$ cat config.mk
export PLATFORM = asap7
export DESIGN_NAME = digit_serial_adder
export DESIGN_NICKNAME = d
export VERILOG_FILES = /design/src/rtl/digit_serial_adder.sv
export SDC_FILE = /design/constraint.sdc
export NUM_CORES = 1
export LEC_CHECK = 0
export BUFFER_PORTS_ARGS = -buffer_cell BUFx3_ASAP7_75t_R
export CELL_PAD_IN_SITES_DETAIL_PLACEMENT = 1
export CELL_PAD_IN_SITES_GLOBAL_PLACEMENT = 1
export CORE_MARGIN = 1.5
export CORE_UTILIZATION = 49
export CORNER = BC
export CTS_CLUSTER_DIAMETER = 40
export DETAILED_ROUTE_END_ITERATION = 7
export HOLD_SLACK_MARGIN = 3.0
export PLACE_DENSITY_LB_ADDON = 0.25
export SETUP_SLACK_MARGIN = 50.0
export SYNTH_ARGS = -nofsm -noshare
export SYNTH_HDL_FRONTEND = slang
export SYNTH_SLANG_ARGS = --single-unit
$ cat constraint.sdc
# times in ps, capacitances in fF
create_clock -name clk -period 370 [get_ports clk]
set_clock_uncertainty 20 [all_clocks]
set_input_delay 18.5 -clock clk [delete_from_list [all_inputs] [get_ports clk]]
set_output_delay 18.5 -clock clk [all_outputs]
set_load 5 [all_outputs]
$ cat src/rtl/digit_serial_adder.sv
`timescale 1ns/1ps
// digit_serial_adder
// Multi-cycle adder: a + b + cin over WIDTH bits, DIGIT bits per clock.
// One DIGIT-wide ripple slice is reused every cycle and the inter-digit carry
// is held in a register. start is honoured only in IDLE. done pulses for one
// cycle when sum/cout/ovf load; those outputs then hold until the next
// completion or reset.
module digit_serial_adder #(
  parameter int WIDTH = 16,
  parameter int DIGIT = 4
) (
  input  logic             clk,
  input  logic             rst,
  input  logic             start,
  input  logic [WIDTH-1:0] a,
  input  logic [WIDTH-1:0] b,
  input  logic             cin,
  output logic             busy,
  output logic             done,
  output logic [WIDTH-1:0] sum,
  output logic             cout,
  output logic             ovf
);

  localparam int NDIG = WIDTH / DIGIT;
  localparam int CW   = (NDIG > 1) ? $clog2(NDIG) : 1;

  typedef enum logic [0:0] {
    IDLE = 1'b0,
    RUN  = 1'b1
  } state_t;

  // Ripple-adds one digit. Packs {carry into digit MSB, carry out, digit sum}.
  // The carry into the MSB is needed for the signed-overflow flag.
  function automatic logic [DIGIT+1:0] add_digit(
    input logic [DIGIT-1:0] x,
    input logic [DIGIT-1:0] y,
    input logic             c
  );
    logic [DIGIT-1:0] s;
    logic             cr;
    logic             cm;
    s  = '0;
    cr = c;
    cm = c;
    for (int i = 0; i < DIGIT; i++) begin
      cm   = cr;
      s[i] = x[i] ^ y[i] ^ cr;
      cr   = (x[i] & y[i]) | (x[i] & cr) | (y[i] & cr);
    end
    return {cm, cr, s};
  endfunction

  state_t           state_r;
  state_t           state_nx_s;
  logic [WIDTH-1:0] a_sh_r;
  logic [WIDTH-1:0] b_sh_r;
  logic [WIDTH-1:0] sum_sh_r;
  logic             carry_r;
  logic [CW-1:0]    cnt_r;
  logic             busy_r;
  logic             done_r;
  logic [WIDTH-1:0] sum_r;
  logic             cout_r;
  logic             ovf_r;

  logic             load_s;
  logic             step_s;
  logic             finish_s;
  logic [DIGIT+1:0] dig_s;
  logic [WIDTH-1:0] sum_nx_s;

  // Digit slice on the low digit of the operand shift registers; the new
  // digit enters the top of the sum shift register.
  always_comb begin
    dig_s    = add_digit(a_sh_r[DIGIT-1:0], b_sh_r[DIGIT-1:0], carry_r);
    sum_nx_s = WIDTH'({dig_s[DIGIT-1:0], sum_sh_r} >> DIGIT);
  end

  // Next-state and control decode for the IDLE/RUN sequencer.
  always_comb begin
    state_nx_s = state_r;
    load_s     = 1'b0;
    step_s     = 1'b0;
    finish_s   = 1'b0;
    case (state_r)
      IDLE: begin
        if (start) begin
          load_s     = 1'b1;
          state_nx_s = RUN;
        end else begin
          state_nx_s = IDLE;
        end
      end
      RUN: begin
        step_s = 1'b1;
        if (cnt_r == CW'(NDIG - 1)) begin
          finish_s   = 1'b1;
          state_nx_s = IDLE;
        end else begin
          state_nx_s = RUN;
        end
      end
      default: begin
        state_nx_s = IDLE;
      end
    endcase
  end

  // State register; reset aborts any operation in progress.
  always_ff @(posedge clk) begin
    if (rst) begin
      state_r <= IDLE;
    end else begin
      state_r <= state_nx_s;
    end
  end

  // Operand capture, per-digit shifting and result/flag loading.
  always_ff @(posedge clk) begin
    if (rst) begin
      a_sh_r   <= '0;
      b_sh_r   <= '0;
      sum_sh_r <= '0;
      carry_r  <= 1'b0;
      cnt_r    <= '0;
      busy_r   <= 1'b0;
      done_r   <= 1'b0;
      sum_r    <= '0;
      cout_r   <= 1'b0;
      ovf_r    <= 1'b0;
    end else begin
      busy_r <= (state_nx_s == RUN);
      done_r <= finish_s;
      if (load_s) begin
        a_sh_r   <= a;
        b_sh_r   <= b;
        carry_r  <= cin;
        cnt_r    <= '0;
        sum_sh_r <= '0;
      end else if (step_s) begin
        a_sh_r   <= a_sh_r >> DIGIT;
        b_sh_r   <= b_sh_r >> DIGIT;
        carry_r  <= dig_s[DIGIT];
        cnt_r    <= cnt_r + CW'(1);
        sum_sh_r <= sum_nx_s;
      end
      if (finish_s) begin
        sum_r  <= sum_nx_s;
        cout_r <= dig_s[DIGIT];
        ovf_r  <= dig_s[DIGIT] ^ dig_s[DIGIT+1];
      end
    end
  end

  assign busy = busy_r;
  assign done = done_r;
  assign sum  = sum_r;
  assign cout = cout_r;
  assign ovf  = ovf_r;

endmodule

==> impl_metrics.ini, run 1 <==
[placement]
dp_hpwl_um = 506
globalplace.congestion = 0.499
place_area_sq_um = 46.5
dp_slack_ps = 112
portBuffers = 55

[synthesis]
syn-num-nets = 317
yosysTopAreaCell = DFFHQNx1
synthCells = 277
synth_top_area_share_pct = 46.8
ys.flop_type = DFFHQNx1
ys.warnings.count = 1
yosysUniqueCellTypes = 22
synth_seq_cells = 67
yosysMostFrequentCell = DFFHQNx1
synthTopCellsByCount = DFFHQNx1 (67), OA211x2 (46), NAND2x1 (44)
async_flop_share_pct = 0
synth.top_cells.by_area = DFFHQNx1 (47%), OA211x2 (13%), AOI211x1 (10%)
synth_area_sq_um = 41.8
seq_area_frac_synth_pct = 46.8
avgSynthCellArea_sq_um = 0.151

[cts]
cts_tree = built
postCtsHoldBufs = 102
clkTransAtPathRegs_ps = 27
cts_resized = 0
clockBufferDepth = 2
cts_sinks = 67
insertion_delay_ps = 47
postCtsSetupBuffers = 0
numCtsBuffers = 9
htreeDepth = 3
root_buffer = BUFx2

[critical_path]
crit_arrival_ps = 292
crit_path_max_fanout = 2
r2r_start = a_sh_r[0]
end_kind = flop
crit_type = flop to flop
required_ps = 395
rr_worst_depth = 9
ff2ff_setup_slack_ps = 103
r2r_end = sum_sh_r[15]
cp-start-kind = flop

[pwr]
comb_power_share_pct = 17.2
pwr-share-clk_pct = 36.9
p_int_uw = 486
power_switching_uw = 170
p_sw_share_pct = 25.9
leakagePower_uw = 0.0323
peakVddDrop_uv = 4410
p_per_area_nw_per_um2 = 11700
seq_power_share_pct = 45.9

[drt]
ant_nets = 0
wl_m2_um = 383
drc_errors = 0
m4WireLength_um = 83
firstDrtPassIters = 3
wirelength_mm = 1.07
drt_iter0_markers = 92
dr_wl_m3_um = 574
vias = 3185
avgRoutedWirePerCell_um = 2.16
vias_per_cell = 6.42

[sta]
clock.fmax_mhz = 3750
slew_headroom_pct = 58.2
rsz0062_at_grt = no
finalHoldViolCount = 0
period_needed_ps = 267
final.setup.tns_ps = 0
period_share_pct = 72.1
fin_ws_ps = 103
finalMaxSlewViolations = 0
setup_viol = 0
worstMarginPinSlew_ps = 134

[finish]
num-nets-final = 465
diodes = 0
syn2layout_area_growth_pct = 34.3
layout-drive-gt1-share_pct = 54.0
final_area_sq_um = 56.1

[hold_path]
hold_start = b[12]
hold_depth = 5
hold_path.class = primary input to flop
hold_path_end = b_sh_r[12]

[global_routing]
overflow = 0
grt_pass1_vias = 3235
grt_usage_pct = 9.05
grt_first_pass_wirelength_mm = 1.72
grt_max_degree = 53

[floorplan]
die_w_um = 12.2
initial_core_util_pct = 51.1
core_area_sq_um = 81.8
die_area_sq_um = 150
rows = 33
dieHeight_um = 12.2
ios = 56

[outcome]
outcome = completed

[flow_run]
cap_viol_max_count = 0
power by group through the flow:
| stage | clock network [uW] | registers (uW) | logic, uW |
|---|---|---|---|
| floorplan | 0 | 309 | 67.4 |
| global placement | 0 | 310 | 81.2 |
| detailed placement | 0 | 311 | 81.6 |
| CTS | 238 | 300 | 108 |
| global route | 250 | 302 | 118 |
| finish | 243 | 301 | 113 |
critical path, cell delays in order (launching register included):
cell and delay (ps):
DFFHQNx1 44, INVx1 13, FAx1 21, INVx1 14, FAx1 23, FAx1 25, INVx1 15, FAx1 41
OR2x2 23, OA211x2 26
cells in the final DEF, fill, tap and decap left out:
| master | instances |
|---|---|
| AND2x2 | 2 |
| AND3x1 | 1 |
| INVx2 | 2 |
| XOR2x2 | 1 |
| OR2x6 | 1 |
| BUFx3 | 56 |
| BUFx12 | 1 |
| INVx1 | 38 |
| BUFx24 | 2 |
| OR2x2 | 1 |
| INVx3 | 1 |
| NAND2x1 | 44 |
| OAI21x1 | 1 |
| XNOR2x2 | 1 |
| NAND2x2 | 1 |
| DFFHQNx1 | 67 |
| AOI211x1 | 25 |
| BUFx4f | 1 |
| FAx1 | 4 |
| BUFx2 | 114 |
| OAI22x1 | 18 |
| OA21x2 | 1 |
| OA211x2 | 46 |
| OR3x2 | 1 |
logic make-up (layout without fill, tap and decap cells):
kind of cell	after synthesis	after routing	synth area share, %
xor gates and xnor gates	2	2	0.768
DFF	67	67	46.8
AOI/OAI and AO/OA	91	91	30.1
and+or+nand+nor	51	51	11.1
adders and majority gates	4	4	1.96
buffers and inverters	62	215	9.29
metal layers:
| metal | vias to the layer above | track usage (%) | part of all wire, % |
|---|---|---|---|
| M7 | - | 0 | 0 |
| M6 | 0 | 0 | 0 |
| M5 | 0 | 2.27 | 2.6 |
| M4 | 34 | 3.46 | 7.7 |
| M3 | 145 | 20.2 | 54 |
| M2 | 1764 | 17.7 | 36 |
| M1 | 1242 | - | - |
registers in the layout, indices dropped and copies added (netlist names):
signal and count:
done 1, sum 16, cout 1, sum_sh_r 12
cnt_r 2, b_sh_r 16, carry_r 1, a_sh_r 16
busy 1, ovf 1
layout make-up:
cell class	instances	area, sq um
fillers	637	25.7
flip-flops and latches	67	19.5
multi-input cells	148	18.3
repair buffers	159	12.4
clock buffers	15	2.03
well taps	66	1.92
inverters	40	1.78
clock inverters	1	0.0729
metrics by stage:
| step | hold slack, ps | utilization (%) | power (uW) | std cells |
|---|---|---|---|---|
| 3_3_place_gp | 15.4 | 56.8 | 392 | 377 |
| 2_1_floorplan | 9.21 | - | 377 | 277 |
| 5_1_grt | 3.62 | 68.6 | 670 | 496 |
| 4_1_cts | -0.989 | 68.5 | 647 | 495 |
| 6_report | 5.49 | 68.6 | 656 | 496 |
| 3_5_place_dp | 15.5 | 56.8 | 393 | 377 |
worst max-delay path by stage:
| stage | slack, ps | from | to | cells after the start |
|---|---|---|---|---|
| 5_1_grt | 97 | a_sh_r[0] | sum_sh_r[15] | 9 |
| 3_3_place_gp | 117 | b_sh_r[0] | sum_sh_r[15] | 9 |
| 4_1_cts | 116 | b_sh_r[0] | sum_sh_r[15] | 9 |
| 6_report | 103 | a_sh_r[0] | sum_sh_r[15] | 9 |
| 2_1_floorplan | 123 | b_sh_r[0] | sum_sh_r[15] | 9 |
| 3_5_place_dp | 112 | b_sh_r[0] | sum_sh_r[15] | 9 |
(Power assumes the default switching activity.)
==> run 2: changes to the inputs <==
- CORE_UTILIZATION: 49 -> 41
- clock period: 370 -> 240 ps (I/O delays scaled with it)
==> impl_metrics.ini, run 2 (same netlist as run 1, synthesis figures left out) <==
[floorplan]
rows = 36
initial_core_util_pct = 42.8
die_w_um = 13.1
core_area_sq_um = 97.6
die_area_sq_um = 171
ios = 56
dieHeight_um = 13.1

[sta]
finalMaxSlewViolations = 0
finalHoldViolCount = 0
setup_viol = 2
period_needed_ps = 252
rsz0062_at_grt = yes
fin_ws_ps = -11.7
whs_ps = 5.16
worstMarginPinSlew_ps = 71.8
slew_headroom_pct = 77.6
period_share_pct = 105
clock.fmax_mhz = 3970

[global_routing]
grt_usage_pct = 7.08
grt_first_pass_wirelength_mm = 1.54
overflow = 0
grt_max_degree = 29
grt_pass1_vias = 3200

[critical_path]
required_ps = 266
crit_path_max_fanout = 2
cp-start-kind = flop
crit_type = flop to flop
end_kind = flop
path_cells = INVx2 > FAx1 > INVx1 > FAx1 > FAx1 > INVx1 > FAx1 > OR2x2 > OA211x2
cpMaxStageDelayCell = DFFHQNx1
cp_common_cell = FAx1
cp.buffers_inverters = 3
critPathTopFamily = adder cells
slowest_delay_ps = 46
crit_arrival_ps = 277

[drt]
drc_errors = 0
drt_iter0_markers = 87
vias = 3339
vias_per_cell = 6.19
avgRoutedWirePerCell_um = 2.11
m4WireLength_um = 68
firstDrtPassIters = 2
wirelength_mm = 1.14
dr_wl_m3_um = 611
ant_nets = 0
wl_m2_um = 398

[pwr]
peakVddDrop_uv = 4390
leakagePower_uw = 0.0347
fin_total_pwr_uw = 935
p_per_area_nw_per_um2 = 15800

[finish]
syn2layout_area_growth_pct = 41.4
num-nets-final = 502
diodes = 0
final_cell_mix = BUFx2 (134), DFFHQNx1 (66), BUFx3 (65), OA211x2 (46), NAND2x1 (44)
fillers = 732
final_area_sq_um = 59.1
final_common_cell = BUFx2
instances_no_fill = 539
layout-drive-gt1-share_pct = 58.5

[hold_path]
hold_path.class = primary input to flop

[placement]
globalplace.congestion = 0.508
portBuffers = 55
place_area_sq_um = 47.3
dp_slack_ps = -19.8
dp_hpwl_um = 541
dp_cells = 390

[cts]
cts_sinks = 67
numCtsBuffers = 9
clockBufferDepth = 2
cts_tree = built
htreeDepth = 3
root_buffer = BUFx2
insertion_delay_ps = 47
clkTransAtPathRegs_ps = 28

[outcome]
violations = setup timing
outcome = complete, but fails checks

[flow_run]
cap_viol_max_count = 0
[run 2: report_power, final]
group | leakage (uW) | total [uW] | internal (uW) | switching, uW
registers | 0.0109 | 465 | 445 | 19.3
logic | 0.0228 | 194 | 108 | 85.9
clock network | 0.00102 | 277 | 102 | 174
total | 0.0347 | 935 | 656 | 280
[run 2: worst paths after layout]
kind | slack (ps) | startpoint | endpoint | cells after the start
worst max-delay path | -12 | a_sh_r[0] | sum_sh_r[15] | 9
worst max register to register | -12 | a_sh_r[0] | sum_sh_r[15] | 9
worst min-delay path | 5 | cin | carry_r | 7
worst min register to register | 12 | sum_sh_r[6] | sum[2] | 1
[run 2: cell type report]
class                   instances  area, sq um  share of cell area, %
inverters                      40         1.85                   3.14
flip-flops and latches         67         19.6                   33.1
well taps                      72         2.10                   3.55
clock buffers                  11         1.01                   1.70
clock inverters                 5        0.423                  0.716
multi-input cells             149         18.5                   31.4
repair buffers                195         15.6                   26.4
[run 2: repair_timing]
action | CTS | global route
setup buffers | 7 | 0
hold buffers | 101 | 24
cloned | 1 | 0
resized for setup | 11 | 4
setup endpoints to repair | 54 | 23
pin swaps | 9 | 7
endpoints found under the hold margin | 55 | 38
[run 2: through the flow]
stage               utilization (%)  setup TNS, ps
floorplan                         -          -6.88
global placement               48.5          -12.5
detailed placement             48.5          -28.1
CTS                            58.6          -27.0
global route                   60.5          -39.7
finish                         60.5          -17.4
[run 2: worst reg2reg max path: stages, from the launching register on]
cell	delay, ps
DFFHQNx1	46
INVx2	9
FAx1	16
INVx1	12
FAx1	22
FAx1	23
INVx1	15
FAx1	40
OR2x2	23
OA211x2	25
[run 2: metal layers]
metal  up-vias  part of all wire [%]  global-route usage, %
M1        1317                     -                      -
M2        1818                    35                   14.4
M3         161                    54                   14.7
M4          43                   6.0                   2.57
M5           0                   4.8                   2.81
M6           0                     0                      0
M7           -                     0                      0
